===== config.mk =====
export PLATFORM = asap7
export DESIGN_NAME = alu_exec_unit_flat
export DESIGN_NICKNAME = d
export VERILOG_FILES = /design/src/rtl/alu_exec_unit_if.sv /design/src/rtl/alu_exec_unit.sv /design/src/flat_wrapper.sv
export SDC_FILE = /design/constraint.sdc
export NUM_CORES = 1
export LEC_CHECK = 0
export BUFFER_PORTS_ARGS = -buffer_cell BUFx2_ASAP7_75t_R
export CORE_MARGIN = 1.2
export CORE_UTILIZATION = 35
export CORNER = WC
export CTS_BUF_LIST = BUFx8_ASAP7_75t_R
export CTS_CLUSTER_SIZE = 16
export DETAILED_ROUTE_END_ITERATION = 16
export HOLD_SLACK_MARGIN = 3.0
export PLACE_DENSITY = 0.62
export SYNTH_ARGS = -nofsm -noshare
export SYNTH_HDL_FRONTEND = slang
export SYNTH_SLANG_ARGS = --single-unit

===== constraint.sdc =====
# times in ps, capacitances in fF
create_clock -name clk -period 1390 [get_ports clk]
set_input_delay 278 -clock clk [delete_from_list [all_inputs] [get_ports clk]]
set_output_delay 278 -clock clk [all_outputs]
set_load 1 [all_outputs]

===== src/rtl/alu_exec_unit_if.sv =====
// Handshake and status bundle for alu_exec_unit.
// The slave modport is the ALU side; the master modport is the upstream/consumer side.
interface alu_exec_unit_if #(
    parameter int WIDTH = 32,
    parameter int CNT_W = 8
);
    logic             in_valid;
    logic             in_ready;
    logic [3:0]       ALU_control;
    logic [WIDTH-1:0] operand_a;
    logic [WIDTH-1:0] operand_b;
    logic             out_valid;
    logic             out_ready;
    logic [WIDTH-1:0] result;
    logic             zero;
    logic             op_err;
    logic             clear_err;
    logic             err_sticky;
    logic [CNT_W-1:0] err_count;

    modport slave (
        input  in_valid, ALU_control, operand_a, operand_b, out_ready, clear_err,
        output in_ready, out_valid, result, zero, op_err, err_sticky, err_count
    );

    modport master (
        output in_valid, ALU_control, operand_a, operand_b, out_ready, clear_err,
        input  in_ready, out_valid, result, zero, op_err, err_sticky, err_count
    );
endinterface


===== src/rtl/alu_exec_unit.sv =====
// Execute-stage ALU with a valid/ready input, a 2-entry result FIFO and
// sticky/saturating illegal-opcode status.
module alu_exec_unit #(
    parameter int WIDTH = 32,
    parameter int CNT_W = 8
) (
    input  logic           clk,
    input  logic           rst,
    alu_exec_unit_if.slave bus
);
    localparam logic [3:0] ALU_AND = 4'b0000;
    localparam logic [3:0] ALU_OR  = 4'b0001;
    localparam logic [3:0] ALU_ADD = 4'b0010;
    localparam logic [3:0] ALU_SUB = 4'b0110;
    localparam logic [3:0] ALU_ERR = 4'b1111;

    typedef enum logic [1:0] {
        OCC_EMPTY,
        OCC_ONE,
        OCC_FULL
    } occ_t;

    occ_t             r_occ;
    occ_t             w_occ_nxt;
    logic             r_head;
    logic             r_tail;
    logic [WIDTH-1:0] r_res  [2];
    logic             r_zero [2];
    logic             r_err  [2];
    logic             r_err_sticky;
    logic [CNT_W-1:0] r_err_count;

    logic             w_in_ready;
    logic             w_out_valid;
    logic             w_push;
    logic             w_pop;
    logic [WIDTH-1:0] w_res;
    logic             w_illegal;
    logic             w_zero;
    logic             w_cnt_sat;

    always_comb begin
        w_res     = '0;
        w_illegal = 1'b0;
        case (bus.ALU_control)
            ALU_ADD: w_res = bus.operand_a + bus.operand_b;
            ALU_SUB: w_res = bus.operand_a - bus.operand_b;
            ALU_AND: w_res = bus.operand_a & bus.operand_b;
            ALU_OR:  w_res = bus.operand_a | bus.operand_b;
            ALU_ERR: w_illegal = 1'b1;
            default: w_illegal = 1'b1;
        endcase
        w_zero = !w_illegal && (w_res == '0);
    end

    // in_ready depends only on registered occupancy (and rst), never on out_ready
    assign w_in_ready  = !rst && (r_occ != OCC_FULL);
    assign w_out_valid = (r_occ != OCC_EMPTY);
    assign w_push      = bus.in_valid && w_in_ready;
    assign w_pop       = w_out_valid && bus.out_ready;
    assign w_cnt_sat   = &r_err_count;

    always_comb begin
        w_occ_nxt = r_occ;
        case (r_occ)
            OCC_EMPTY: begin
                if (w_push) w_occ_nxt = OCC_ONE;
            end
            OCC_ONE: begin
                if (w_push && !w_pop)      w_occ_nxt = OCC_FULL;
                else if (!w_push && w_pop) w_occ_nxt = OCC_EMPTY;
            end
            OCC_FULL: begin
                if (w_pop) w_occ_nxt = OCC_ONE;
            end
            default: w_occ_nxt = OCC_EMPTY;
        endcase
    end

    always_ff @(posedge clk) begin
        if (rst) r_occ <= OCC_EMPTY;
        else     r_occ <= w_occ_nxt;
    end

    always_ff @(posedge clk) begin
        if (rst) begin
            r_head <= 1'b0;
            r_tail <= 1'b0;
            for (int unsigned i = 0; i < 2; i++) begin
                r_res[i]  <= '0;
                r_zero[i] <= 1'b0;
                r_err[i]  <= 1'b0;
            end
        end else begin
            if (w_push) begin
                r_res[r_tail]  <= w_res;
                r_zero[r_tail] <= w_zero;
                r_err[r_tail]  <= w_illegal;
                r_tail         <= ~r_tail;
            end
            if (w_pop) r_head <= ~r_head;
        end
    end

    // An accepted illegal op takes priority over clear_err, restarting the count at 1
    always_ff @(posedge clk) begin
        if (rst) begin
            r_err_sticky <= 1'b0;
            r_err_count  <= '0;
        end else if (w_push && w_illegal) begin
            r_err_sticky <= 1'b1;
            if (bus.clear_err)  r_err_count <= CNT_W'(1);
            else if (!w_cnt_sat) r_err_count <= r_err_count + CNT_W'(1);
        end else if (bus.clear_err) begin
            r_err_sticky <= 1'b0;
            r_err_count  <= '0;
        end
    end

    assign bus.in_ready   = w_in_ready;
    assign bus.out_valid  = w_out_valid;
    assign bus.result     = w_out_valid ? r_res[r_head]  : '0;
    assign bus.zero       = w_out_valid ? r_zero[r_head] : 1'b0;
    assign bus.op_err     = w_out_valid ? r_err[r_head]  : 1'b0;
    assign bus.err_sticky = r_err_sticky;
    assign bus.err_count  = r_err_count;
endmodule


===== src/flat_wrapper.sv =====
// flat-port wrapper written by rule: the top's interface ports become plain ports
module alu_exec_unit_flat 
#(
    parameter int WIDTH = 32,
    parameter int CNT_W = 8
)
  (clk, rst, bus_in_valid, bus_ALU_control, bus_operand_a, bus_operand_b, bus_out_ready, bus_clear_err, bus_in_ready, bus_out_valid, bus_result, bus_zero, bus_op_err, bus_err_sticky, bus_err_count);
  alu_exec_unit_if #(.WIDTH(WIDTH), .CNT_W(CNT_W)) bus_i ();
  input  logic clk;
  input  logic rst;
  input wire logic [$bits(bus_i.in_valid)-1:0] bus_in_valid;
  input wire logic [$bits(bus_i.ALU_control)-1:0] bus_ALU_control;
  input wire logic [$bits(bus_i.operand_a)-1:0] bus_operand_a;
  input wire logic [$bits(bus_i.operand_b)-1:0] bus_operand_b;
  input wire logic [$bits(bus_i.out_ready)-1:0] bus_out_ready;
  input wire logic [$bits(bus_i.clear_err)-1:0] bus_clear_err;
  output wire logic [$bits(bus_i.in_ready)-1:0] bus_in_ready;
  output wire logic [$bits(bus_i.out_valid)-1:0] bus_out_valid;
  output wire logic [$bits(bus_i.result)-1:0] bus_result;
  output wire logic [$bits(bus_i.zero)-1:0] bus_zero;
  output wire logic [$bits(bus_i.op_err)-1:0] bus_op_err;
  output wire logic [$bits(bus_i.err_sticky)-1:0] bus_err_sticky;
  output wire logic [$bits(bus_i.err_count)-1:0] bus_err_count;
  assign bus_i.in_valid = bus_in_valid;
  assign bus_i.ALU_control = bus_ALU_control;
  assign bus_i.operand_a = bus_operand_a;
  assign bus_i.operand_b = bus_operand_b;
  assign bus_i.out_ready = bus_out_ready;
  assign bus_i.clear_err = bus_clear_err;
  assign bus_in_ready = bus_i.in_ready;
  assign bus_out_valid = bus_i.out_valid;
  assign bus_result = bus_i.result;
  assign bus_zero = bus_i.zero;
  assign bus_op_err = bus_i.op_err;
  assign bus_err_sticky = bus_i.err_sticky;
  assign bus_err_count = bus_i.err_count;
  alu_exec_unit #(.WIDTH(WIDTH), .CNT_W(CNT_W)) u_core (.clk(clk), .rst(rst), .bus(bus_i));
endmodule

==> metrics.txt, run 1 <==
final wirelength=3.52 mm; actual slew at the worst max-slew pin=249 ps; port bufs=117; GPL Wtd Cong=0.577; mapped cell area=140 sq um; final hold vios=0; post-synthesis cell type count=40; Vias/cell=8.11; commonest non-fill, non-tap cells in the layout=127 x BUFx2, 84 x INVx1, 84 x OA21x2; CP top delay family=simple AND/OR/NAND/NOR gates; routed via count=11000; syn nets=1267; die height=22.4 um; Synth warnings=1; post-synthesis sequential area ratio=0.171; remaining antenna violation count after routing=0; grt ovf=0; post-DP HPWL=2.79 mm; final setup fails=0; share of cells above drive strength 1=0.455; Post-CTS Hold Buffers=0; Die Area=502 sq um; CTS resizes=0; M4 WL=295 um; Crit path largest cell delay=148 ps; Post-Layout Cell Count=1361; Top Ports=118; CP required=1445 ps; Inst Count DP=1345; WP data arrival=1202 ps; ANT cells=0; clock-pin slew on the worst setup and hold paths=27 ps; Initial Util=0.357; Seq cells post-synth=82; Rel. slew slack=0.223; setup TNS=0 ps; Hold WC Path Type=register to register; Async SR Flop Fraction=0; DR WL M3=1.59 mm; wire per inst=2.59 um; core area=393 sq um; Total Routing Usage GR=0.0823; htree depth=3; CTS Buf Count=9; first-pass GRT wire length=5.39 mm; Final Cell Area=148 sq um; Area growth syn-to-layout=5.32%; outcome=complete, no violations; Max Root-Sink Buffers=2; placed inst area=145 sq um; First-pass DRT Iterations=4; row cnt=73; vias in the first global route=9682; maxcap violations=0; worst vdd ir=482 uV; largest net degree at the start of global routing=58; Setup Buffers After CTS=0; RSZ-0062 raised after global routing=no; Pwr Total=0.191 mW; Power Dens Cells=1290 mW/mm^2; Final Skew=4.55 ps; fin nets=1284; chip width=22.4 um; Final WS setup=243 ps; Setup crit end kind=register; Bufs and invs on worst path=1; critical path launch point type=input port; Setup CP Type=input port to register; Iter 0 DRT Violations=214; cells after synthesis=1193; CTS root buffer=BUFx8; Layout fillers=1961; static leakage=1760 nW; Final Cycle Share=0.825; Pins Over Slew Limit=0; total clock sinks=82; most common cell after layout, fill and taps aside=BUFx2; # DRC=0; crit path time final=1147 ps; synthesized area per cell=0.117 sq um; M2 WL=1.55 mm; crit path cell chain=BUFx2 > OR4x1 > OR4x1 > OA211x2 > OR3x1 > XOR2x2 > AND4x1 > AND3x1 > AND4x1 > OAI21x1 > AO31x2 > OR5x1 > OR5x1 > OAI21x1; worst skew pair latency=78 ps; CP Max Fanout=18; CP max stage cell=OR4x1; CTS tree=done; Synth Flop Type=DFFHQNx1; Fmax=872 MHz; setup slack at placement=167 ps
per-stage QoR:
step	utilization	hold WS (ps)
global placement	0.368	93.3
detailed placement	0.368	93.1
floorplan	-	90.9
CTS	0.376	94.1
global route	0.376	98.2
finish	0.376	94.0
power by group:
part           switching, mW  internal, mW  total, mW
clock network         0.0223        0.0199     0.0422
registers            0.00347        0.0601     0.0638
logic                 0.0413        0.0422     0.0850
total                 0.0670         0.122      0.191
area by class of cell:
type / instances / area (sq um) / share of cell area
Inverter: 84 / 3.67 / 0.0249
Tap cell: 146 / 4.26 / 0.0289
Timing Repair Buffer: 131 / 9.67 / 0.0655
Multi-Input combinational cell: 902 / 103 / 0.699
Sequential cell: 82 / 23.9 / 0.162
Clock inverter: 7 / 1.36 / 0.00919
Clock buffer: 9 / 1.57 / 0.0107
synth_stat cells (3+ instances only):
cell type  number  area, sq um
BUFx2         115         8.38
INVx1          84         3.67
XOR2x2         27         4.33
BUFx3           7        0.612
OR5x1          12         1.40
AO211x2         3        0.700
AOI22x1         7         1.02
AND3x1         31         2.71
MAJx2          48         6.30
NOR2x1         33         2.89
AO21x1         60         5.25
OR2x2          26         2.27
BUFx6f          3        0.437
AO22x1          5        0.656
OA21x2         84         8.57
NOR3x1          9         1.44
OA211x2        61         7.12
XNOR2x2        55         8.82
OA31x2         17         3.72
OR3x1          67         5.86
AOI21x1        16         1.87
OAI21x1        81         9.45
AND4x1         28         2.86
AND2x2         66         5.77
AOI211x1        6         1.05
AO31x2         14         3.27
AO221x1        17         2.48
NAND3x1         4        0.642
OR4x1          38         3.88
NAND2x1        61         5.34
DFFHQNx1       82         23.9
AO32x1         17         1.98
kinds of logic after synthesis:
family / share of synthesized area
xor gates and xnor gates: 0.0939
and+or+nand+nor: 0.252
AOI/OAI and AO/OA: 0.343
buffers and inverters: 0.0936
DFF: 0.171
adders and majority gates: 0.0464
layer usage:
| layer | global-route usage | share of wire | vias up |
|---|---|---|---|
| M3 | 0.153 | 0.45 | 564 |
| M6 | 0 | 0 | 0 |
| M7 | 0 | 0 | - |
| M1 | - | - | 4321 |
| M2 | 0.213 | 0.44 | 6095 |
| M4 | 0.0210 | 0.084 | 62 |
| M5 | 0.0141 | 0.022 | 0 |
state kept, by name, indices dropped and copies added (netlist names), named ones only:
| signal | cells |
|---|---|
| u_core.r_res | 64 |
| u_core.bus.err_count | 8 |
| u_core.r_err | 2 |
| u_core.r_occ | 2 |
| u_core.r_zero | 2 |
| u_core.bus.err_sticky | 1 |
| u_core.r_head | 1 |
| u_core.r_tail | 1 |
worst register-to-register path: stages (launching register included):
cell and delay [ps]:
DFFHQNx1 105, INVx1 28, AND2x2 38, NOR2x1 36, NAND2x1 43, OR2x2 93, BUFx3 115, OR3x1 102
OR3x1 53, OAI21x1 20
worst paths after layout:
kind                      start                 end  slack (ps)  cells after the start
max            bus_operand_b[4]    u_core.r_zero[1]         243                     14
min          u_core.r_res[1][3]  u_core.r_res[1][3]          94                      2
max reg2reg     u_core.r_occ[1]    u_core.r_zero[1]         736                      9
min reg2reg  u_core.r_res[1][3]  u_core.r_res[1][3]          94                      2
Power figures use the tool's default switching activity.
==> run 2: changes to the inputs <==
--- a/config.mk
+++ b/config.mk
@@ -5,6 +5,7 @@
 export SDC_FILE = /design/constraint.sdc
 export NUM_CORES = 1
 export LEC_CHECK = 0
+export ABC_AREA = 1
 export BUFFER_PORTS_ARGS = -buffer_cell BUFx2_ASAP7_75t_R
 export CORE_MARGIN = 1.2
 export CORE_UTILIZATION = 35
==> constraint.sdc (replaced) <==
# times in ps, capacitances in fF
create_clock -name clk -period 1140 [get_ports clk]
set_input_delay 228 -clock clk [delete_from_list [all_inputs] [get_ports clk]]
set_output_delay 228 -clock clk [all_outputs]
set_load 1 [all_outputs]
==> run 2 against run 1 <==
Die area grew 6.9%. Clock skew grew 1.6 ps. Total power grew 10%. Clock power grew 23%. Sequential power grew 13%. Core utilization shrank 0.81 points. First-iteration DRC count shrank 17%. Worst setup slack lost 60 ps. Critical path type unchanged. Largest power group unchanged.
==> metrics.txt, run 2 <==
count leader, synth=INVx1 (was BUFx2); Multi-input gate area=104 sq um (was 103 sq um); mapped cell area=151 sq um (was 140 sq um); Inst Count DP=1566 (was 1345); Post-CTS Hold Buffers=0 (unchanged); static leakage=1710 nW (was 1760 nW); clock-pin slew on the worst setup and hold paths=25 ps (was 27 ps); routed via count=11300 (was 11000); synth top area cells=DFFHQNx1 16%, OAI21x1 11%, NAND2x1 11%, AOI21x1 10%, NOR2x1 8.6% (was DFFHQNx1 17%, OAI21x1 6.7%, XNOR2x2 6.3%, OA21x2 6.1%, BUFx2 6.0%); syn nets=1503 (was 1267); Rel. slew slack=0.163 (was 0.223); max reg flops=64 (unchanged); CP max stage cell=OAI21x1 (was OR4x1); worst vdd ir=819 uV (was 482 uV); largest net degree at the start of global routing=50 (was 58); Setup CP Type=input port to register (unchanged); Synth warnings=1 (unchanged); synthesized area per cell=0.106 sq um (was 0.117 sq um); cells after synthesis=1429 (was 1193); wire per inst=2.22 um (was 2.59 um); CTS tree=done (unchanged); # DRC=0 (unchanged); commonest non-fill, non-tap cells in the layout=237 x INVx1, 182 x NAND2x1, 149 x NOR2x1 (was 127 x BUFx2, 84 x INVx1, 84 x OA21x2); port bufs=117 (unchanged); crit path cell chain=BUFx2 > NOR2x2 > NAND2x2 > OAI21x1 > AND2x2 > NAND2x1 > NOR2x1 > OAI21x1 > NAND2x1 > NOR2x1 > NAND2x1 > INVx1 > NAND2x1 > NOR3x1 > OAI21x1 > NAND2x1 > OAI21x1 > NOR2x1 > NAND2x1 > NOR2x1 > NAND2x1 > OAI21x1 (was BUFx2 > OR4x1 > OR4x1 > OA211x2 > OR3x1 > XOR2x2 > AND4x1 > AND3x1 > AND4x1 > OAI21x1 > AO31x2 > OR5x1 > OR5x1 > OAI21x1); most common cell after layout, fill and taps aside=INVx1 (was BUFx2); Synth Flop Type=DFFHQNx1 (unchanged); WP data arrival=1023 ps (was 1202 ps); final hold vios=0 (unchanged); adder-cell area share of the yosys netlist=0.0266 (was 0.0464); actual slew at the worst max-slew pin=268 ps (was 249 ps); Max Root-Sink Buffers=2 (unchanged); WHS=77.4 ps (was 94.0 ps); CTS Buf Count=9 (unchanged); Initial Util=0.356 (was 0.357); CTS root buffer=BUFx8 (unchanged); Bufs and invs on worst path=2 (was 1); cell mode on critical path=NAND2x1; Pins Over Slew Limit=0 (unchanged); Vias/cell=7.15 (was 8.11); final setup fails=0 (unchanged); Die Area=537 sq um (was 502 sq um); crit path time final=957 ps; cell taking the most area after synthesis=DFFHQNx1 (unchanged); Final Skew=6.11 ps (was 4.55 ps); First-pass DRT Iterations=4 (unchanged); Pwr Total=0.210 mW (was 0.191 mW); CTS resizes=0 (unchanged); XOR/XNOR Fraction of Synth Area=0.0182 (was 0.0939); CP top delay family=simple AND/OR/NAND/NOR gates (unchanged); chip width=23.2 um (was 22.4 um); Hold WC Path Type=register to register (unchanged); GPL Wtd Cong=0.555 (was 0.577); Total Routing Usage GR=0.0783 (was 0.0823); htree depth=3 (unchanged); DR WL M3=1.61 mm (was 1.59 mm); fin nets=1499 (was 1284); Iter 0 DRT Violations=177 (was 214); M4 WL=330 um (was 295 um); final wirelength=3.51 mm (was 3.52 mm); Crit path largest cell delay=110 ps (was 148 ps); vias in the first global route=10200 (was 9682); worst skew pair latency=78 ps (about the same); Final Cycle Share=0.839; Top Ports=118 (unchanged); Post-Layout Cell Count=1582 (was 1361); top cell type's share of synthesized area=0.158 (was 0.171); Seq cells post-synth=82 (unchanged); maxcap violations=0 (unchanged); post-synthesis compound-gate area fraction=0.320 (was 0.343); Setup Buffers After CTS=0 (unchanged); Fmax=1040 MHz; Power Dens Cells=1350 mW/mm^2 (was 1290 mW/mm^2); Setup crit end kind=register (unchanged); utilization after layout=0.368 (was 0.376); critical path launch point type=input port (unchanged); post-synthesis sequential area ratio=0.158 (was 0.171); share of cells above drive strength 1=0.234 (was 0.455); Layout fillers=2131 (was 1961); outcome=complete, no violations (unchanged); remaining antenna violation count after routing=0 (unchanged); RSZ-0062 raised after global routing=no (unchanged); Area growth syn-to-layout=3.36% (was 5.32%); die height=23.2 um (was 22.4 um); grt ovf=0 (unchanged); ANT cells=0 (unchanged); post-synthesis cell type count=41 (was 40); post-DP HPWL=3.01 mm (was 2.79 mm); core area=424 sq um (was 393 sq um); setup TNS=0 ps (unchanged); M2 WL=1.51 mm (was 1.55 mm); CP Max Fanout=15 (was 18); fraction of the mapped netlist area in simple logic gates=0.326 (was 0.252); Largest Register=u_core.r_res (unchanged); first-pass GRT wire length=5.40 mm (was 5.39 mm); Async SR Flop Fraction=0 (unchanged); most frequent cells after synthesis=238 x INVx1, 182 x NAND2x1, 149 x NOR2x1 (was 115 x BUFx2, 84 x INVx1, 84 x OA21x2); Reg area=23.9 sq um (unchanged); row cnt=76 (was 73); CP required=1206 ps (was 1445 ps); total clock sinks=82 (unchanged); largest family of logic cells by synthesized area=simple AND/OR/NAND/NOR gates (was compound AO/OA/AOI/OAI gates)
==> run 2: cell count changes after synthesis, sizes merged, moves of 60 or more <==
cell,previous run,this run
INV,84,248
NAND2,61,203
NOR2,33,162
AOI21,16,129
OA21,84,11
OR3,67,6
OAI21,81,141
==> run 2: cells by family after synthesis <==
| kind of cell | Yosys count |
|---|---|
| DFF | 82 |
| buffers and inverters | 393 |
| xor gates and xnor gates | 17 |
| and+or+nand+nor | 493 |
| AOI/OAI and AO/OA | 414 |
| adders and majority gates | 30 |
==> run 2: cell type report <==
| type | count | share of cell area |
|---|---|---|
| repair buffers | 130 | 0.0610 |
| clock buffers | 10 | 0.0112 |
| clock inverters | 6 | 0.00645 |
| well taps | 152 | 0.0284 |
| inverters | 248 | 0.0708 |
| flip-flops and latches | 82 | 0.153 |
| multi-input cells | 954 | 0.669 |
==> run 2: metrics by stage <==
stage / setup WS, ps / area [sq um]
after floorplan: 236 / 151
after global placement: 120 / 153
after detailed placement: 108 / 153
after CTS: 186 / 156
after global routing: 143 / 156
final: 183 / 156
==> run 2: final timing paths <==
| check | from | depth (start not counted) | slack (ps) | to |
|---|---|---|---|---|
| setup / recovery | bus_operand_b[0] | 22 | 183 | u_core.r_zero[0] |
| hold / removal | u_core.r_res[1][2] | 1 | 77 | u_core.r_res[1][2] |
| setup reg to reg | u_core.r_occ[0] | 12 | 470 | u_core.bus.err_count[4] |
| hold reg to reg | u_core.r_res[1][2] | 1 | 77 | u_core.r_res[1][2] |
==> run 2: power breakdown <==
group | internal [mW] | total [mW] | switching, mW
clock network | 0.0258 | 0.0518 | 0.0259
registers | 0.0700 | 0.0722 | 0.00195
logic | 0.0303 | 0.0863 | 0.0546
total | 0.126 | 0.210 | 0.0825
==> run 2: metal layers <==
metal  vias up  share of wire  GRT usage
M7           -              0          0
M6           0              0          0
M5           0          0.019     0.0120
M4          52          0.094     0.0191
M3         548           0.46      0.150
M2        6136           0.43      0.199
M1        4573              -          -
==> run 3: changes to the inputs <==
--- a/config.mk
+++ b/config.mk
@@ -14,7 +14,7 @@
 export CTS_CLUSTER_SIZE = 16
 export DETAILED_ROUTE_END_ITERATION = 16
 export HOLD_SLACK_MARGIN = 3.0
-export PLACE_DENSITY = 0.62
+export PLACE_DENSITY = 0.64
 export SYNTH_ARGS = -nofsm -noshare
 export SYNTH_HDL_FRONTEND = slang
 export SYNTH_SLANG_ARGS = --single-unit
==> constraint.sdc (replaced) <==
# times in ps, capacitances in fF
create_clock -name clk -period 780 [get_ports clk]
set_input_delay 156 -clock clk [delete_from_list [all_inputs] [get_ports clk]]
set_output_delay 156 -clock clk [all_outputs]
set_load 1 [all_outputs]
==> run 3 against run 2 <==
Wire length grew 3.9%. Non-clock buffer count grew 280. Core utilization grew 5.7 points. Hold slack gained 0.17 ps. Worst setup slack lost 160 ps.
==> metrics.txt, run 3 (synthesis gave the netlist of run 2 again) <==
fin nets=1780 (was 1499); setup TNS=0 ps (unchanged); Power Dens Cells=1810 mW/mm^2 (was 1350 mW/mm^2); Area growth syn-to-layout=19.5% (was 3.36%); final setup fails=0 (unchanged); first-pass GRT wire length=5.73 mm (was 5.40 mm); max reg flops=64 (unchanged); worst skew pair latency=77 ps (was 78 ps); worst vdd ir=1030 uV (was 819 uV); ANT cells=0 (unchanged); Pwr Total=0.326 mW (was 0.210 mW); maxcap violations=0 (unchanged); remaining antenna violation count after routing=0 (unchanged); reg2reg start=u_core.r_occ[0] (unchanged); most common cell after layout, fill and taps aside=BUFx2 (was INVx1); wire per inst=1.96 um (was 2.22 um); Total Routing Usage GR=0.0819 (was 0.0783); crit path time final=755 ps; static leakage=2180 nW (was 1710 nW); Pins Over Slew Limit=0 (unchanged); Iter 0 DRT Violations=138 (was 177); Rel. slew slack=0.278 (was 0.163); WP data arrival=807 ps (was 1023 ps); Vias/cell=6.65 (was 7.15); Final Cycle Share=0.968; Final Skew=4.48 ps (was 6.11 ps); Max Root-Sink Buffers=2 (unchanged); Die Area=537 sq um (unchanged); post-DP HPWL=3.18 mm (was 3.01 mm); total clock sinks=82 (unchanged); outcome=complete, no violations (unchanged); commonest non-fill, non-tap cells in the layout=342 x BUFx2, 233 x INVx1, 173 x NAND2x1 (was 237 x INVx1, 182 x NAND2x1, 149 x NOR2x1); grt ovf=0 (unchanged); htree depth=3 (unchanged); setup slack at placement=-95.8 ps (was 108 ps); routed via count=12400 (was 11300); Setup crit end kind=register (unchanged); Worst Setup SP=bus_ALU_control[1] (was bus_operand_b[0]); CTS root buffer=BUFx8 (unchanged); CTS tree=done (unchanged); Hold WC Path Type=register to register (unchanged); chip width=23.2 um (unchanged); Inst Count DP=1825 (was 1566); actual slew at the worst max-slew pin=231 ps (was 268 ps); port bufs=117 (unchanged); largest net degree at the start of global routing=53 (was 50); Layout fillers=2239 (was 2131); Largest Register=u_core.r_res (unchanged); CP Max Fanout=6 (was 15); share of cells above drive strength 1=0.375 (was 0.234); WHS=77.6 ps (was 77.4 ps); Setup CP Type=input port to register (unchanged); Initial Util=0.356 (unchanged); Top Ports=118 (unchanged); final hold vios=0 (unchanged); # DRC=0 (unchanged); CTS Buf Count=9 (unchanged); Post-Layout Cell Count=1862 (was 1582); Final WS setup=24.7 ps (was 183 ps); Fmax=1320 MHz; GPL Wtd Cong=0.558 (was 0.555); final wirelength=3.65 mm (was 3.51 mm); core area=424 sq um (unchanged); CP required=832 ps (was 1206 ps); First-pass DRT Iterations=4 (unchanged); hold path start=u_core.r_res[1][2] (unchanged); vias in the first global route=11300 (was 10200); row cnt=76 (unchanged); RSZ-0062 raised after global routing=yes (was no); critical path launch point type=input port (unchanged); die height=23.2 um (unchanged); clock-pin slew on the worst setup and hold paths=25 ps (about the same); Post-CTS Hold Buffers=0 (unchanged)
run 3: cell count changes in the layout (fill, tap and decap cells not counted), sizes merged:
| cell | previous run | this run |
|---|---|---|
| CKINVDC | 2 | 1 |
| BUF | 140 | 419 |
| OAI21 | 141 | 142 |
| INV | 252 | 253 |
run 3: worst max-delay path, cell delays in order:
cell	delay (ps)
BUFx4f	27
INVx3	14
NOR2x2	17
NAND2x2	26
BUFx6f	38
OAI21x1	34
BUFx3	44
AND3x1	29
OAI21x1	42
NAND2x2	34
AOI21x1	41
AOI21x1	32
BUFx3	35
OAI21x1	13
NAND2x1	19
NAND2x1	32
OAI21x1	21
NAND2x1	22
OAI21x1	28
NOR2x1	24
NAND2x1	18
NOR2x1	18
NAND2x1	20
OAI21x1	19
run 3: final timing paths:
check,endpoint,cells past startpoint,slack (ps)
setup reg to reg,u_core.r_res[1][22],7,247
hold reg to reg,u_core.r_res[1][2],1,78
hold / removal,u_core.r_res[1][2],1,78
setup / recovery,u_core.r_zero[0],24,25
run 3: cell type report:
type,instances,area (sq um),area share
multi-input combinational,955,106,0.588
timing repair buffer,410,32.6,0.181
sequential,82,23.9,0.133
inverter,248,11.1,0.0618
tap,152,4.43,0.0246
clock buffer,9,1.57,0.00873
clock inverter,6,0.714,0.00396
run 3: metal layers:
layer	wire length, um	vias up	GRT usage
M3	1740	533	0.163
M1	-	5135	-
M4	304	60	0.0142
M7	0	-	0
M2	1530	6660	0.206
M5	69	0	0.0124
M6	0	0	0
run 3: where the power goes:
part / internal (mW) / switching (mW) / leakage (nW)
Combinational: 0.0630 / 0.0874 / 1930
Sequential: 0.102 / 0.00210 / 211
Clock: 0.0337 / 0.0357 / 37.6
run 3: what timing repair did:
action | 4_1_cts | 5_1_grt
endpoints found under the setup margin | 2 | 3
resized for setup | 4 | 39
pin swaps | 2 | 35
setup buffers | 7 | 14
cloned | 2 | 0
run 3: per-stage QoR:
stage / instance area [sq um] / util
6_report: 180 / 0.425
5_1_grt: 180 / 0.425
4_1_cts: 177 / 0.418
3_5_place_dp: 174 / 0.410
3_3_place_gp: 174 / 0.410
2_1_floorplan: 152 / -
